`src/rtl/vga_timing_detector_if.sv`:
```
// Signal bundle between a VGA timing source (master) and the timing detector (slave).
interface vga_timing_detector_if #(
    parameter int HW = 11,
    parameter int VW = 10
);
    logic          hsync_in;
    logic          vsync_in;
    logic          de_in;
    logic [HW-1:0] x;
    logic [VW-1:0] y;
    logic          pix_valid;
    logic [HW-1:0] h_total;
    logic [HW-1:0] h_sync_len;
    logic [HW-1:0] h_active;
    logic [VW-1:0] v_total;
    logic [VW-1:0] v_sync_len;
    logic [VW-1:0] v_active;
    logic          locked;
    logic          frame_start;
    logic          err;

    modport master (
        output hsync_in, vsync_in, de_in,
        input  x, y, pix_valid,
        input  h_total, h_sync_len, h_active,
        input  v_total, v_sync_len, v_active,
        input  locked, frame_start, err
    );

    modport slave (
        input  hsync_in, vsync_in, de_in,
        output x, y, pix_valid,
        output h_total, h_sync_len, h_active,
        output v_total, v_sync_len, v_active,
        output locked, frame_start, err
    );
endinterface

```
`src/rtl/vga_timing_detector.sv`:
```
// Measures VGA line/frame geometry from hsync/vsync/de, recovers pixel x/y and reports timing lock.
module vga_timing_detector #(
    parameter int HW          = 11,
    parameter int VW          = 10,
    parameter int SYNC_POL    = 1,
    parameter int LOCK_FRAMES = 2,
    parameter int TOL         = 0
) (
    input  logic                  clk,
    input  logic                  reset,
    vga_timing_detector_if.slave  bus
);

    localparam int         MW      = (LOCK_FRAMES < 1) ? 1 : $clog2(LOCK_FRAMES + 1);
    localparam logic       POL_INV = (SYNC_POL == 0);
    localparam logic [1:0] ST_SEARCH = 2'd0;
    localparam logic [1:0] ST_CHECK  = 2'd1;
    localparam logic [1:0] ST_LOCKED = 2'd2;

    logic hs_p1, vs_p1, de_p1;
    logic hs_p2, vs_p2, de_p2;
    logic hs_rise, hs_fall, vs_rise, de_rise, de_fall;

    logic [HW-1:0] pcnt, line_len, hs_cnt, hs_len, de_cnt, de_len, x_cnt;
    logic [VW-1:0] line_cnt, vs_lines, act_lines, y_cnt;

    logic [HW-1:0] snap_htot, snap_hsync, snap_hact;
    logic [VW-1:0] snap_vtot, snap_vsync, snap_vact;
    logic [HW-1:0] out_htot, out_hsync, out_hact;
    logic [VW-1:0] out_vtot, out_vsync, out_vact;

    logic [1:0]    state;
    logic [MW-1:0] match, next_match;
    logic          locked, frame_start, err;
    logic          timeout, fields_near;

    function automatic logic [HW-1:0] sat_inc_h(input logic [HW-1:0] v);
        sat_inc_h = (v == '1) ? v : v + 1'b1;
    endfunction

    function automatic logic [VW-1:0] sat_inc_v(input logic [VW-1:0] v);
        sat_inc_v = (v == '1) ? v : v + 1'b1;
    endfunction

    function automatic logic near(input logic [31:0] a, input logic [31:0] b);
        logic [31:0] d;
        d    = (a >= b) ? (a - b) : (b - a);
        near = (d <= $unsigned(TOL));
    endfunction

    // Stage 1: polarity-normalised samples; stage 2: delayed copies for edge detection
    always_ff @(posedge clk) begin
        if (reset) begin
            hs_p1 <= 1'b0;
            vs_p1 <= 1'b0;
            de_p1 <= 1'b0;
            hs_p2 <= 1'b0;
            vs_p2 <= 1'b0;
            de_p2 <= 1'b0;
        end else begin
            hs_p1 <= bus.hsync_in ^ POL_INV;
            vs_p1 <= bus.vsync_in ^ POL_INV;
            de_p1 <= bus.de_in;
            hs_p2 <= hs_p1;
            vs_p2 <= vs_p1;
            de_p2 <= de_p1;
        end
    end

    assign hs_rise = hs_p1 & ~hs_p2;
    assign hs_fall = ~hs_p1 & hs_p2;
    assign vs_rise = vs_p1 & ~vs_p2;
    assign de_rise = de_p1 & ~de_p2;
    assign de_fall = ~de_p1 & de_p2;

    // Horizontal measurements; h fields hold the last complete line
    always_ff @(posedge clk) begin
        if (reset) begin
            pcnt     <= '0;
            line_len <= '0;
            hs_cnt   <= '0;
            hs_len   <= '0;
            de_cnt   <= '0;
            de_len   <= '0;
        end else begin
            if (hs_rise) begin
                line_len <= pcnt;
                pcnt     <= HW'(1);
            end else begin
                pcnt <= sat_inc_h(pcnt);
            end

            if (hs_fall) begin
                hs_len <= hs_cnt;
                hs_cnt <= '0;
            end else if (hs_p1) begin
                hs_cnt <= sat_inc_h(hs_cnt);
            end

            if (de_fall) begin
                de_len <= de_cnt;
                de_cnt <= '0;
            end else if (de_p1) begin
                de_cnt <= sat_inc_h(de_cnt);
            end
        end
    end

    // Vertical measurements; an event coinciding with vs rise belongs to the new frame
    always_ff @(posedge clk) begin
        if (reset) begin
            line_cnt  <= '0;
            vs_lines  <= '0;
            act_lines <= '0;
        end else if (vs_rise) begin
            line_cnt  <= VW'(hs_rise);
            vs_lines  <= VW'(hs_rise);
            act_lines <= VW'(de_fall);
        end else begin
            if (hs_rise)
                line_cnt <= sat_inc_v(line_cnt);
            if (hs_rise && vs_p1)
                vs_lines <= sat_inc_v(vs_lines);
            if (de_fall)
                act_lines <= sat_inc_v(act_lines);
        end
    end

    // Pixel coordinates, aligned with de_p2 (pix_valid)
    always_ff @(posedge clk) begin
        if (reset) begin
            x_cnt <= '0;
            y_cnt <= '0;
        end else if (de_rise) begin
            x_cnt <= '0;
            y_cnt <= vs_rise ? '0 : act_lines;
        end else if (de_p1) begin
            x_cnt <= sat_inc_h(x_cnt);
        end
    end

    // Snapshot on vs rise; published fields follow one clock after frame_start
    always_ff @(posedge clk) begin
        if (reset) begin
            frame_start <= 1'b0;
            snap_htot   <= '0;
            snap_hsync  <= '0;
            snap_hact   <= '0;
            snap_vtot   <= '0;
            snap_vsync  <= '0;
            snap_vact   <= '0;
            out_htot    <= '0;
            out_hsync   <= '0;
            out_hact    <= '0;
            out_vtot    <= '0;
            out_vsync   <= '0;
            out_vact    <= '0;
        end else begin
            frame_start <= vs_rise;
            if (vs_rise) begin
                snap_htot  <= line_len;
                snap_hsync <= hs_len;
                snap_hact  <= de_len;
                snap_vtot  <= line_cnt;
                snap_vsync <= vs_lines;
                snap_vact  <= act_lines;
            end
            if (frame_start) begin
                out_htot  <= snap_htot;
                out_hsync <= snap_hsync;
                out_hact  <= snap_hact;
                out_vtot  <= snap_vtot;
                out_vsync <= snap_vsync;
                out_vact  <= snap_vact;
            end
        end
    end

    assign timeout = (pcnt == '1);

    assign fields_near = near(32'(line_len),  32'(snap_htot))  &
                         near(32'(hs_len),    32'(snap_hsync)) &
                         near(32'(de_len),    32'(snap_hact))  &
                         near(32'(line_cnt),  32'(snap_vtot))  &
                         near(32'(vs_lines),  32'(snap_vsync)) &
                         near(32'(act_lines), 32'(snap_vact));

    // match==0 means the stored snapshot is not yet a trusted reference (partial frame
    // after search, or the frame that broke lock), so the current frame starts a new run.
    always_comb begin
        next_match = '0;
        if (match == '0)
            next_match = MW'(1);
        else if (fields_near)
            next_match = match + 1'b1;
    end

    always_ff @(posedge clk) begin
        if (reset) begin
            state  <= ST_SEARCH;
            match  <= '0;
            locked <= 1'b0;
            err    <= 1'b0;
        end else begin
            err <= 1'b0;
            if (timeout) begin
                state  <= ST_SEARCH;
                match  <= '0;
                locked <= 1'b0;
                if (state == ST_LOCKED)
                    err <= 1'b1;
            end else if (vs_rise) begin
                case (state)
                    ST_SEARCH: begin
                        state <= ST_CHECK;
                        match <= '0;
                    end
                    ST_CHECK: begin
                        match <= next_match;
                        if (next_match == MW'(LOCK_FRAMES)) begin
                            state  <= ST_LOCKED;
                            locked <= 1'b1;
                        end
                    end
                    ST_LOCKED: begin
                        if (!fields_near) begin
                            err    <= 1'b1;
                            locked <= 1'b0;
                            state  <= ST_CHECK;
                            match  <= '0;
                        end
                    end
                    default: begin
                        state <= ST_SEARCH;
                        match <= '0;
                    end
                endcase
            end
        end
    end

    assign bus.x           = x_cnt;
    assign bus.y           = y_cnt;
    assign bus.pix_valid   = de_p2;
    assign bus.h_total     = out_htot;
    assign bus.h_sync_len  = out_hsync;
    assign bus.h_active    = out_hact;
    assign bus.v_total     = out_vtot;
    assign bus.v_sync_len  = out_vsync;
    assign bus.v_active    = out_vact;
    assign bus.locked      = locked;
    assign bus.frame_start = frame_start;
    assign bus.err         = err;

endmodule

```
`src/flat_wrapper.sv`:
```
// flat-port wrapper written by rule: the top's interface ports become plain ports
module vga_timing_detector_flat 
#(
    parameter int HW          = 11,
    parameter int VW          = 10,
    parameter int SYNC_POL    = 1,
    parameter int LOCK_FRAMES = 2,
    parameter int TOL         = 0
)
  (clk, reset, bus_hsync_in, bus_vsync_in, bus_de_in, bus_x, bus_y, bus_pix_valid, bus_h_total, bus_h_sync_len, bus_h_active, bus_v_total, bus_v_sync_len, bus_v_active, bus_locked, bus_frame_start, bus_err);
  vga_timing_detector_if #(.HW(HW), .VW(VW)) bus_i ();
  input  logic clk;
  input  logic reset;
  input wire logic [$bits(bus_i.hsync_in)-1:0] bus_hsync_in;
  input wire logic [$bits(bus_i.vsync_in)-1:0] bus_vsync_in;
  input wire logic [$bits(bus_i.de_in)-1:0] bus_de_in;
  output wire logic [$bits(bus_i.x)-1:0] bus_x;
  output wire logic [$bits(bus_i.y)-1:0] bus_y;
  output wire logic [$bits(bus_i.pix_valid)-1:0] bus_pix_valid;
  output wire logic [$bits(bus_i.h_total)-1:0] bus_h_total;
  output wire logic [$bits(bus_i.h_sync_len)-1:0] bus_h_sync_len;
  output wire logic [$bits(bus_i.h_active)-1:0] bus_h_active;
  output wire logic [$bits(bus_i.v_total)-1:0] bus_v_total;
  output wire logic [$bits(bus_i.v_sync_len)-1:0] bus_v_sync_len;
  output wire logic [$bits(bus_i.v_active)-1:0] bus_v_active;
  output wire logic [$bits(bus_i.locked)-1:0] bus_locked;
  output wire logic [$bits(bus_i.frame_start)-1:0] bus_frame_start;
  output wire logic [$bits(bus_i.err)-1:0] bus_err;
  assign bus_i.hsync_in = bus_hsync_in;
  assign bus_i.vsync_in = bus_vsync_in;
  assign bus_i.de_in = bus_de_in;
  assign bus_x = bus_i.x;
  assign bus_y = bus_i.y;
  assign bus_pix_valid = bus_i.pix_valid;
  assign bus_h_total = bus_i.h_total;
  assign bus_h_sync_len = bus_i.h_sync_len;
  assign bus_h_active = bus_i.h_active;
  assign bus_v_total = bus_i.v_total;
  assign bus_v_sync_len = bus_i.v_sync_len;
  assign bus_v_active = bus_i.v_active;
  assign bus_locked = bus_i.locked;
  assign bus_frame_start = bus_i.frame_start;
  assign bus_err = bus_i.err;
  vga_timing_detector #(.HW(HW), .VW(VW), .SYNC_POL(SYNC_POL), .LOCK_FRAMES(LOCK_FRAMES), .TOL(TOL)) u_core (.clk(clk), .reset(reset), .bus(bus_i));
endmodule
```
`config.mk`:
```
export PLATFORM = asap7
export DESIGN_NAME = vga_timing_detector_flat
export DESIGN_NICKNAME = d
export VERILOG_FILES = /design/src/rtl/vga_timing_detector_if.sv /design/src/rtl/vga_timing_detector.sv /design/src/flat_wrapper.sv
export SDC_FILE = /design/constraint.sdc
export NUM_CORES = 1
export LEC_CHECK = 0
export ABC_AREA = 1
export ABC_CLOCK_PERIOD_IN_PS = 770
export BUFFER_PORTS_ARGS = -buffer_cell BUFx2_ASAP7_75t_R
export CORE_MARGIN = 3
export CORE_UTILIZATION = 48
export CORNER = TC
export DETAILED_ROUTE_END_ITERATION = 10
export PLACE_DENSITY_LB_ADDON = 0.1
export SLEW_MARGIN = 20
export SYNTH_ARGS = -nofsm -noshare
export SYNTH_HDL_FRONTEND = slang
export SYNTH_SLANG_ARGS = --single-unit
```
`constraint.sdc`:
```
# times in ps, capacitances in fF
create_clock -name clk -period 770 [get_ports clk]
set_input_delay 115.5 -clock clk [delete_from_list [all_inputs] [get_ports clk]]
set_output_delay 115.5 -clock clk [all_outputs]
set_load 3 [all_outputs]
```
# == Word-level counts from Yosys, hierarchy flattened ==
# Index checks and enable logic that the tools add are counted.
# classes
n_addsub,20
order_cmp,12
n_eq_ne,16
n_mux,33
bitwise,21
reduce_logical,25
# op_table
op,count
$le A32 B1 Y1 const B,6
$mux W32,6
$sub A11 B11 Y12,6
$sub A10 B10 Y11,6
$add A11 B1 Y11 const B,4
$eq A11 B11 Y1 const B,4
$ge A11 B11 Y1,3
$add A10 B1 Y10 const B,3
$eq A10 B10 Y1 const B,3
$ge A10 B10 Y1,3
$reduce_and A2 Y1,10
$mux W1,18
$reduce_or A2 Y1,6
$not A1 Y1,11
$and A1 B1 Y1,10
$mux W10,1
$mux W2,5
$ne A2 B1 Y1 const B,5
$reduce_bool A2 Y1,4
$pmux W2 S3,1
$eq A2 B2 Y1 const B,2
$logic_not A2 Y1,2
$pmux W2 S2,1
$reduce_and A4 Y1,1
6 further kinds,6
# word_totals
register_bits,256
in_bits,5
out_inout_bits,88
wordCells,165

# == Logic depth before layout (Yosys ltp) ==
# Gate-level depths: netlist of run 1.
# logic_depth
word_depth,13
ltp_mapped,12
mapped_depth_nobuf,12

# == Least setup slack after synthesis of run 1 ==
# Ideal clock, no wire load.
# synth_path
kind,reg2reg
start,reg u_core.vs_lines[1]
end,reg u_core.vs_lines[4]
setup_time_ps,18.7
t_arrival_ps,311.1
required_time_ps,751.3
slack_ps,440.2
path_stages_with_launch,13
n_path_buf,0
synth_period_minus_slack_ps,329.8
path_cell_list,DFFHQNx1 > INVx4 > NAND2x2 > NOR2x2 > NAND2x2 > NOR2x2 > NAND2x2 > NOR2x2 > AND2x4 > AOI21x1 > INVx3 > OA21x2 > NOR2x2
# synth_via
elab_chain_cells,3
word_cells_on_any_way,4
cone_classes,1 x add/sub; 1 x eq/ne; 1 x bitwise; 1 x reduce/logical
# synth_rtl
element,line,source
start: declaration,vga_timing_detector.sv:25,"logic [VW-1:0] line_cnt, vs_lines, act_lines, y_cnt;"
start signal: assignment,vga_timing_detector.sv:117,vs_lines <= VW'(hs_rise);
start signal: assignment,vga_timing_detector.sv:123,vs_lines <= sat_inc_v(vs_lines);
"parallel branches: the longest is 3 deep, another holds $add A10 B1 Y10",--,
# Several ways; the timed one is not identified.
# A chain may end at the register's enable or synchronous reset.

# == Worst setup path in the final report of run 1 ==
# layout_path
start,reg u_core.frame_start (netlist: u_core.bus.frame_start)
end,out bus_frame_start
# layout_rtl
element,line,source
start: declaration,vga_timing_detector.sv:34,"logic locked, frame_start, err;"
start signal: assignment,vga_timing_detector.sv:159,frame_start <= vs_rise;
end: declaration,flat_wrapper.sv:27,output wire logic [$bits(bus_i.frame_start)-1:0] bus_frame_start;
# No word-level cell between the ends.

==> impl_results.md, run 1 <==
* Combinational share of power at 10.8%
* Total negative slack at 0 ps
* Via count of the first global-routing pass at 10210
* Type of the worst min-delay path: in -> reg
* Fin cells at 1611
* Area share of the largest cell type after synthesis at 42.46%
* Clock transition at the registers of the reported paths at 16 ps
* Fraction of power consumed by the clock network at 39.5%
* Detailed-route vias per instance at 6.867
* Clk Latency, worst-skew pair at 104 ps
* Placed cell count at 1553
* Worst R2R Start: u_core.vs_lines[1]
* Status: completed
* Dominant cells by area after synthesis: DFFHQNx1, OA21x2, INVx1, XNOR2x2, NAND2x1
* Origin of the worst min-delay path: bus_de_in
* Fill cell total of the finished layout at 1961
* Post-detail-place hpwl at 2384 µm
* CTS tree: built
* Clock root buffer master: BUFx4
* Weighted congestion at the end of routability-driven global placement at 0.5446
* Maximum fanout encountered on the critical timing path at 21
* Most frequently used cell type in the post-synthesis netlist: INVx1
* Syn avg cell area at 0.1276 µm²
* First-pass iteration count of the detailed router at 3
* Total of buffers placed on input and output ports at 92
* Cell-internal power at 0.6384 mW
* Power spent charging and discharging nets at 0.1959 mW
* Number of maximum-capacitance violations at 0
* Setup-failing EPs final at 0
* Standard cell core area at 355.1 µm²
* Die span in y at 25.14 µm
* Yosys warnings at 1
* Arrival time of data at the critical path endpoint at 286 ps
* Cts repair resizes at 0
* Area Growth Syn to Fin at 8.732%
* Area of the mapped netlist at 175.8 µm²
* First-pass GRT wire length at 5325 µm
* # H-tree levels at 1
* Hold-critical path depth at 2
* Flop pwr share at 49.7%
* Combined area of the multi-input logic cells at 84.43 µm²
* CTS buffer count at 31
* Critical path launch point type: flip-flop
* Cell taking the most area after synthesis: DFFHQNx1
* Sequential area share after synthesis at 42.46%
* Top flip-flop cell by instance count after synthesis: DFFHQNx1
* Fraction of registers with async set or reset after synthesis at 0%
* Total congestion overflow at 0
* Total track usage at 6.299%
* Number of max-slew violations in the final report at 0
* Path type of the worst setup path: reg -> out
* Area enclosed by the die boundary at 631.9 µm²
* Sequential Area at 74.68 µm²
* Unrepaired setup endpoints after global routing: false
* #FFs+latches synth at 256
* Net Count, Synth at 1383
* DRC violations left at 0
* Clock sinks at 256
* Peak supply drop at 1269 µV
* Boundary Pins at 93
* Die extent in x at 25.14 µm
* Worst clock skew at 9.096 ps
* Data required, critical path at 655 ps
* Upper clock frequency limit at 2490 MHz
* Number of buffers between clock root and the deepest sink at 3
* Worst min-delay path endpoint: u_core.de_p1
* Reg-to-reg critical path endpoint: u_core.vs_lines[4]
* Power density over the cells at 4365 mW/mm²
* Layout Nets at 1455
* # Post-CTS Setup Buffers at 0
* Tmin final at 401.7 ps
* Cts hold-fix bufs at 0
* Cell depth of the worst flop-to-flop path at 12
* Via count of the routed design at 11060
* Yosys cell types at 30
* Antenna diode count at 0
* Cell row count at 69
* Worst slew margin relative to its limit at 20.78%
* Static Leakage at 180.7 nW
* Ranking of synthesized cells by instance count: INVx1, DFFHQNx1, OA21x2
* Initial Util at 49.51%
* Slew at the pin closest to its max-slew limit at 253.5 ps
* Syn Inst Count at 1378
* Tcrit/Tclk final at 52.16%
* Final routed wirelength across all metal layers at 3420 µm
* Pin count of the biggest net entering global routing at 78
* Final hold slack at 33.96 ps
* Kind of capture point of the worst setup path: output port
* Slack of the worst reg-to-reg path at 417 ps
* Share of layout cells above drive strength 1 at 35.91%
* Fraction of power spent switching nets at 23.48%
* Detail Route Antenna Nets at 0
* Initial DRC Count at 152
* WL/cell at 2.123 µm
* Final Hold Viols at 0
## layout by cell type, fill, tap and decap left out
cell type,n
NAND3x1,3
INVx1,275
AO32x1,72
NOR3x1,6
BUFx2,106
OA21x2,208
NOR2x2,7
OAI22x1,1
AND2x4,2
OR2x2,1
BUFx4,3
BUFx3,5
BUFx8,28
AOI221x1,1
XNOR2x2,64
BUFx10,2
AND5x1,3
INVx4,1
DFFHQNx2,2
BUFx12f,1
AND3x1,37
AOI21x1,43
DFFHQNx1,254
BUFx12,1
AND4x1,1
OA211x2,4
AOI211x1,2
AO21x1,34
XOR2x2,37
OAI21x1,11
NOR2x1,94
NAND2x2,3
INVx3,2
BUFx24,1
BUFx4f,8
INVx2,2
NAND2x1,99
OR4x1,2
AND2x2,41
OR3x1,6
## power groups by stage
stage	registers (mW)	logic [mW]	clock network [mW]
after global placement	0.428	0.0905	0
after global routing	0.415	0.0957	0.348
final	0.415	0.0902	0.329
after detailed placement	0.428	0.0908	0
after floorplan	0.427	0.0778	0
after CTS	0.415	0.0911	0.334
## worst max-delay path, cell delays in order (launching register included)
cell      delay (ps)
DFFHQNx2          63
INVx2             40
BUFx12            47
BUFx2             29
## how the worst max path moves through the flow
stage	startpoint	endpoint	slack [ps]	depth (start not counted)
6_report	u_core.bus.frame_start	bus_frame_start	368	3
5_1_grt	u_core.bus.frame_start	bus_frame_start	353	3
4_1_cts	u_core.bus.frame_start	bus_frame_start	317	2
3_5_place_dp	reset	u_core.bus.h_sync_len[4]	324	5
3_3_place_gp	reset	u_core.bus.h_sync_len[5]	327	5
2_1_floorplan	u_core.vs_lines[1]	u_core.vs_lines[4]	440	12
## routing by layer
layer  vias to the layer above  GRT usage [%]  wire length (µm)
M7                           -              0                 0
M4                          91          2.000               264
M5                           0          1.081                79
M1                        4555              -                 -
M6                           0              0                 0
M3                         383          12.35              1581
M2                        6034          15.06              1494
## cell type report
type	count	share of cell area, %
Tap cell	138	2.105
Timing Repair Buffer	99	3.997
Inverter	280	6.475
Clock buffer	56	4.187
Sequential cell	256	39.07
Multi-Input combinational cell	782	44.17
## cells by family (layout without fill, tap and decap cells)
logic type | count (synthesis) | after routing | synth area share, %
buf+inv | 340 | 435 | 9.512
simple gates | 305 | 305 | 16.02
xor+xnor | 101 | 101 | 9.214
flops | 256 | 256 | 42.46
compound gates | 376 | 376 | 22.79
## metrics by stage
stage	util (%)	total power, mW	worst slack (ps)	area (µm²)
floorplan	-	0.5047	440.2	175.8
global placement	51.43	0.5183	326.6	182.7
detailed placement	51.43	0.5186	323.5	182.7
CTS	53.69	0.8406	317.0	190.7
global route	53.83	0.8584	352.9	191.2
finish	53.83	0.8345	368.3	191.2
Note: power is estimated with default switching activity, not from simulation.
==> inputs of run 2 (changes only) <==
- ABC_CLOCK_PERIOD_IN_PS: 770 -> 330
- clock period: 770 -> 330 ps (I/O delays scaled with it)
==> impl_results.md, run 2 (synthesis gave the netlist of run 1 again) <==
* Arrival time of data at the critical path endpoint at 397 ps (+111 ps)
* WL/cell at 2.070 µm (-2.5%)
* Detailed-routed wire length on M4 at 287 µm (+8.7%)
* Final routed wirelength across all metal layers at 3418 µm (about the same)
* Fill cell total of the finished layout at 1963 (+0.10%)
* Total of buffers placed on input and output ports at 92 (unchanged)
* Clock transition at the registers of the reported paths at 17 ps (about the same)
* First-pass GRT wire length at 5355 µm (+0.56%)
* Standard cell core area at 355.1 µm² (unchanged)
* Area Growth Syn to Fin at 10.79%
* Detail Route Antenna Nets at 0 (unchanged)
* Setup crit start: u_core.vs_lines[0]
* CTS buffer count at 31 (unchanged)
* Layout Nets at 1495 (+2.7%)
* Number of max-slew violations in the final report at 0 (unchanged)
* Core Util, Final at 54.85% (+1.0 points)
* CTS tree: built
* Tmin final at 313.3 ps
* Upper clock frequency limit at 3192 MHz
* Detailed-route vias per instance at 6.829 (-0.56%)
* First-pass iteration count of the detailed router at 6 (+3)
* Total M3 wirelength after detailed routing at 1581 µm (unchanged)
* Boundary Pins at 93 (unchanged)
* Most common cell after layout, fill and taps aside: INVx1
* Cell row count at 69 (unchanged)
* Share of layout cells above drive strength 1 at 37.67% (+1.8 points)
* Slew at the pin closest to its max-slew limit at 177.7 ps (-75.84 ps)
* Post-detail-place hpwl at 2431 µm (+1.9%)
* Peak supply drop at 2966 µV (+130%)
* Final Hold Viols at 0 (unchanged)
* Number of buffers between clock root and the deepest sink at 3 (unchanged)
* Worst slew margin relative to its limit at 44.48% (+24 points)
* Antenna diode count at 0 (unchanged)
* Die extent in x at 25.14 µm (unchanged)
* Setup-failing EPs final at 0 (unchanged)
* Initial Util at 49.51% (unchanged)
* Worst R2R Start: u_core.vs_lines[0]
* Number of maximum-capacitance violations at 0 (unchanged)
* Power density over the cells at 10130 mW/mm² (+130%)
* # H-tree levels at 1 (unchanged)
* Status: completed
* Unrepaired setup endpoints after global routing: false
* Origin of the worst min-delay path: reset
* Via count of the first global-routing pass at 10490 (+2.7%)
* Type of the worst min-delay path: in -> reg
* Maximum fanout encountered on the critical timing path at 4 (-81%)
* Total congestion overflow at 0 (unchanged)
* Initial DRC Count at 166 (+9.2%)
* Weighted congestion at the end of routability-driven global placement at 0.5445 (about the same)
* Via count of the routed design at 11270 (+1.9%)
* Top library cells by usage in the layout, fill and taps aside: INVx1, DFFHQNx1, OA21x2, BUFx2, NAND2x1
* Total negative slack at 0 ps (unchanged)
* Total track usage at 6.352% (+0.053 points)
* M2 Routed Length at 1474 µm (-1.3%)
* Die span in y at 25.14 µm (unchanged)
* Path type of the worst setup path: reg -> reg
* Clock sinks at 256 (unchanged)
* Clk Latency, worst-skew pair at 104 ps (about the same)
* Area enclosed by the die boundary at 631.9 µm² (unchanged)
* Critical path launch point type: flip-flop
* Static Leakage at 186.8 nW (+3.4%)
* Data required, critical path at 414 ps (-241 ps)
* DRC violations left at 0 (unchanged)
* Clock root buffer master: BUFx4
* Tcrit/Tclk final at 94.93%
* Worst clock skew at 8.390 ps (-0.7052 ps)
* Kind of capture point of the worst setup path: flip-flop
* Pin count of the biggest net entering global routing at 78 (unchanged)
==> run 2: cell count changes in the layout (fill, tap and decap cells not counted), sizes merged <==
cell / before / now
INV: 280 / 281
BUF: 155 / 194
==> run 2: layer usage <==
metal | vias to the layer above | track usage (%) | share of wire [%]
M5 | 0 | 1.168 | 2.2
M4 | 96 | 2.235 | 8.4
M3 | 391 | 12.44 | 46
M2 | 6152 | 14.93 | 43
M1 | 4635 | - | -
M6 | 0 | 0 | 0
M7 | - | 0 | 0
==> run 2: stage by stage <==
stage | worst slack [ps] | hold slack (ps) | cells | area [µm²] | power [mW]
after floorplan | 0.1927 | 50.44 | 1378 | 175.8 | 1.177
after global placement | 8.084 | 52.62 | 1582 | 185.5 | 1.214
after detailed placement | 5.299 | 53.60 | 1582 | 185.5 | 1.215
after CTS | 4.153 | 2.972 | 1648 | 194.5 | 1.989
after global routing | 1.191 | 3.496 | 1651 | 194.8 | 2.029
final | 16.74 | 7.027 | 1651 | 194.8 | 1.973
==> run 2: worst max-delay path, stage by stage, from the launching register on <==
cell,delay (ps)
DFFHQNx1,61
BUFx3,25
XNOR2x2,35
NAND2x1,12
NOR2x1,14
NAND2x1,15
NOR2x1,17
NAND2x1,18
NOR2x1,23
AOI21x1,34
NAND3x1,22
AOI21x1,16
==> run 2: layout make-up <==
type                            instances  area (µm²)  area share [%]
Tap cell                              138       4.024           2.066
Clock buffer                           55       8.179           4.199
Clock inverter                          1      0.1021         0.05240
Inverter                              280       12.38           6.355
Timing Repair Buffer                  139       10.96           5.629
Multi-Input combinational cell        782       84.43           43.35
Sequential cell                       256       74.69           38.35
==> run 2: final timing paths <==
check / end / slack (ps) / depth (start not counted)
setup / recovery: u_core.state[1] / 17 / 11
hold / removal: u_core.hs_p2 / 7 / 3
setup reg to reg: u_core.state[1] / 17 / 11
hold reg to reg: u_core.bus.v_sync_len[9] / 53 / 1
==> run 2: timing repair <==
action	in CTS	in global routing
hold endpoints to repair	6	0
setup endpoints to repair	0	7
resized for setup	0	1
setup buffers	0	3
hold buffers	10	0
==> run 2: power breakdown <==
group / internal [mW] / switching (mW) / leakage [nW] / total, mW
Sequential: 0.953 / 0.0145 / 56.6 / 0.967
Combinational: 0.0987 / 0.119 / 119 / 0.218
Clock: 0.457 / 0.331 / 10.9 / 0.788
==> inputs of run 3 (changes only) <==
- CORE_UTILIZATION: 48 -> 55
- GPL_TIMING_DRIVEN: unset -> 0
==> impl_results.md, run 3 (synthesis gave the netlist of run 1 again) <==
* First-pass iteration count of the detailed router at 4 (-2)
* Via count of the routed design at 11660 (+3.4%)
* Layout Nets at 1526 (+2.1%)
* Origin of the worst min-delay path: reset
* Total of buffers placed on input and output ports at 91 (-1.1%)
* Cell row count at 65 (-5.8%)
* Worst R2R Start: u_core.vs_p2
* Flop pwr share at 48.2% (-0.8 points)
* Fraction of power consumed by the clock network at 40.6% (+0.7 points)
* Number of maximum-capacitance violations at 0 (unchanged)
* Worst min-delay path endpoint: u_core.bus.pix_valid
* Area enclosed by the die boundary at 570.2 µm² (-9.8%)
* Placed cell count at 1599 (+1.1%)
* Maximum fanout encountered on the critical timing path at 10 (+6)
* Top library cells by usage in the layout, fill and taps aside: INVx1, DFFHQNx1, OA21x2, BUFx2, NAND2x1
* Peak supply drop at 2960 µV (-0.19%)
* Pin count of the biggest net entering global routing at 20 (-74%)
* Via count of the first global-routing pass at 10670 (+1.8%)
* Cell area reported after detailed placement at 186.2 µm² (+0.40%)
* Status: completed
* Most common cell after layout, fill and taps aside: INVx1
* CTS tree: built
* Unrepaired setup endpoints after global routing: false
* Power density over the cells at 10210 mW/mm² (+0.77%)
* Type of the worst min-delay path: in -> reg
* Cell-internal power at 1.539 mW (+2.0%)
* Die span in y at 23.88 µm (-5.0%)
* Worst slew margin relative to its limit at 65.42% (+21 points)
* Cell depth of the worst flop-to-flop path at 7 (-4)
* Data required, critical path at 426 ps (+12 ps)
* Fraction of power spent switching nets at 23.32% (-0.21 points)
* DRC violations left at 0 (unchanged)
* Clock sinks at 256 (unchanged)
* Static Leakage at 188.3 nW (+0.78%)
* CTS buffer count at 31 (unchanged)
* Pre-CTS WS at -22.90 ps (-28.20 ps)
* Initial Util at 56.21% (+6.7 points)
* Die extent in x at 23.88 µm (-5.0%)
* Cell area after layout at 196.6 µm² (+0.94%)
* Fin cells at 1674 (+1.4%)
* Boundary Pins at 93 (unchanged)
* Final hold slack at 4.878 ps (-2.149 ps)
* Reg-to-reg critical path endpoint: u_core.line_cnt[7]
* Initial DRC Count at 147 (-11%)
* Clk Latency, worst-skew pair at 101 ps (-2 ps)
* Clock transition at the registers of the reported paths at 16 ps (about the same)
* Total congestion overflow at 0 (unchanged)
* Power spent charging and discharging nets at 0.4679 mW (+0.83%)
* Worst clock skew at 7.199 ps (-1.191 ps)
* Combinational share of power at 11.2% (+0.2 points)
* Tcrit/Tclk final at 95.83% (+0.90 points)
* Number of buffers between clock root and the deepest sink at 3 (unchanged)
* Setup-failing EPs final at 0 (unchanged)
* Slack of the worst reg-to-reg path at 14 ps (-3 ps)
* Arrival time of data at the critical path endpoint at 412 ps (+15 ps)
* Tmin final at 316.2 ps (+2.965 ps)
* Number of max-slew violations in the final report at 0 (unchanged)
* Final routed wirelength across all metal layers at 3573 µm (+4.5%)
* Fill cell total of the finished layout at 1704 (-13%)
* Detail Route Antenna Nets at 0 (unchanged)
* Kind of capture point of the worst setup path: flip-flop
* WL/cell at 2.134 µm (+3.1%)
* Standard cell core area at 312.7 µm² (-12%)
* Worst-case setup margin in the final layout at 13.77 ps (-2.965 ps)
* # H-tree levels at 1 (unchanged)
* Weighted congestion at the end of routability-driven global placement at 0.5600 (+2.8%)
* Area Growth Syn to Fin at 11.83%
* Clock root buffer master: BUFx4
* Hold-critical path depth at 3 (unchanged)
* Critical path launch point type: flip-flop
* Upper clock frequency limit at 3162 MHz (-0.94%)
* Path type of the worst setup path: reg -> reg
* Total track usage at 7.428% (+1.1 points)
* Antenna diode count at 0 (unchanged)
* First-pass GRT wire length at 5535 µm (+3.4%)
* Detailed-route vias per instance at 6.967 (+2.0%)
* Post-detail-place hpwl at 2718 µm (+12%)
* Slew at the pin closest to its max-slew limit at 110.7 ps (-67.00 ps)
* Share of layout cells above drive strength 1 at 38.99% (+1.3 points)
* Total power consumption of the routed design at 2.007 mW (+1.7%)
* Final Hold Viols at 0 (unchanged)
==> run 3: how the worst max path moves through the flow <==
stage                                      start                 end  slack [ps]  cells after the start
after floorplan               u_core.vs_lines[1]  u_core.vs_lines[4]         0.2                     12
after detailed placement      u_core.vs_lines[1]  u_core.vs_lines[6]         -23                     12
final                               u_core.vs_p2  u_core.line_cnt[7]          14                      7
after global routing          u_core.vs_lines[1]  u_core.vs_lines[4]         0.6                     13
after global placement        u_core.vs_lines[1]  u_core.vs_lines[6]         -19                     12
after CTS                 u_core.bus.frame_start     bus_frame_start           3                      3
==> run 3: final cells by class <==
| type | instances | area, µm² | share of cell area (%) |
|---|---|---|---|
| repair buffers | 111 | 8.296 | 4.220 |
| flip-flops and latches | 256 | 74.69 | 37.99 |
| inverters | 280 | 12.42 | 6.319 |
| plain buffers | 59 | 4.301 | 2.188 |
| clock buffers | 56 | 8.602 | 4.376 |
| well taps | 130 | 3.791 | 1.928 |
| multi-input cells | 782 | 84.49 | 42.98 |
==> run 3: repair_timing <==
| item | CTS | global route |
|---|---|---|
| hold buffers | 10 | 0 |
| gates resized for setup | 3 | 6 |
| endpoints found under the setup margin | 9 | 11 |
| setup buffers | 4 | 6 |
| pin swaps | 1 | 3 |
| hold endpoints to repair | 4 | 0 |
==> run 3: power groups by stage <==
stage | combinational [mW] | sequential [mW] | clock [mW]
final | 0.224 | 0.968 | 0.814
after CTS | 0.225 | 0.968 | 0.821
after detailed placement | 0.221 | 0.998 | 0
after global routing | 0.236 | 0.967 | 0.853
after global placement | 0.220 | 0.997 | 0
after floorplan | 0.181 | 0.996 | 0
==> run 3: critical path: stages, from the launching register on <==
cell and delay, ps:
DFFHQNx1 50, BUFx2 34, AND2x2 43, NOR2x1 34
INVx1 41, BUFx2 56, NOR2x1 22, AND2x2 23
==> run 3: stage by stage <==
step	setup TNS [ps]	utilization, %
after CTS	0	62.65
after global routing	0	62.86
after floorplan	0	-
after global placement	-84.16	59.55
after detailed placement	-103.6	59.55
final	0	62.86
==> run 3: metal layers <==
layer / vias to the layer above / GRT usage, % / routed length [µm]
M6: 0 / 0 / 0
M3: 480 / 14.88 / 1668
M4: 98 / 2.426 / 343
M1: 4697 / - / -
M2: 6387 / 17.32 / 1466
M5: 0 / 1.235 / 94
M7: - / 0 / 0
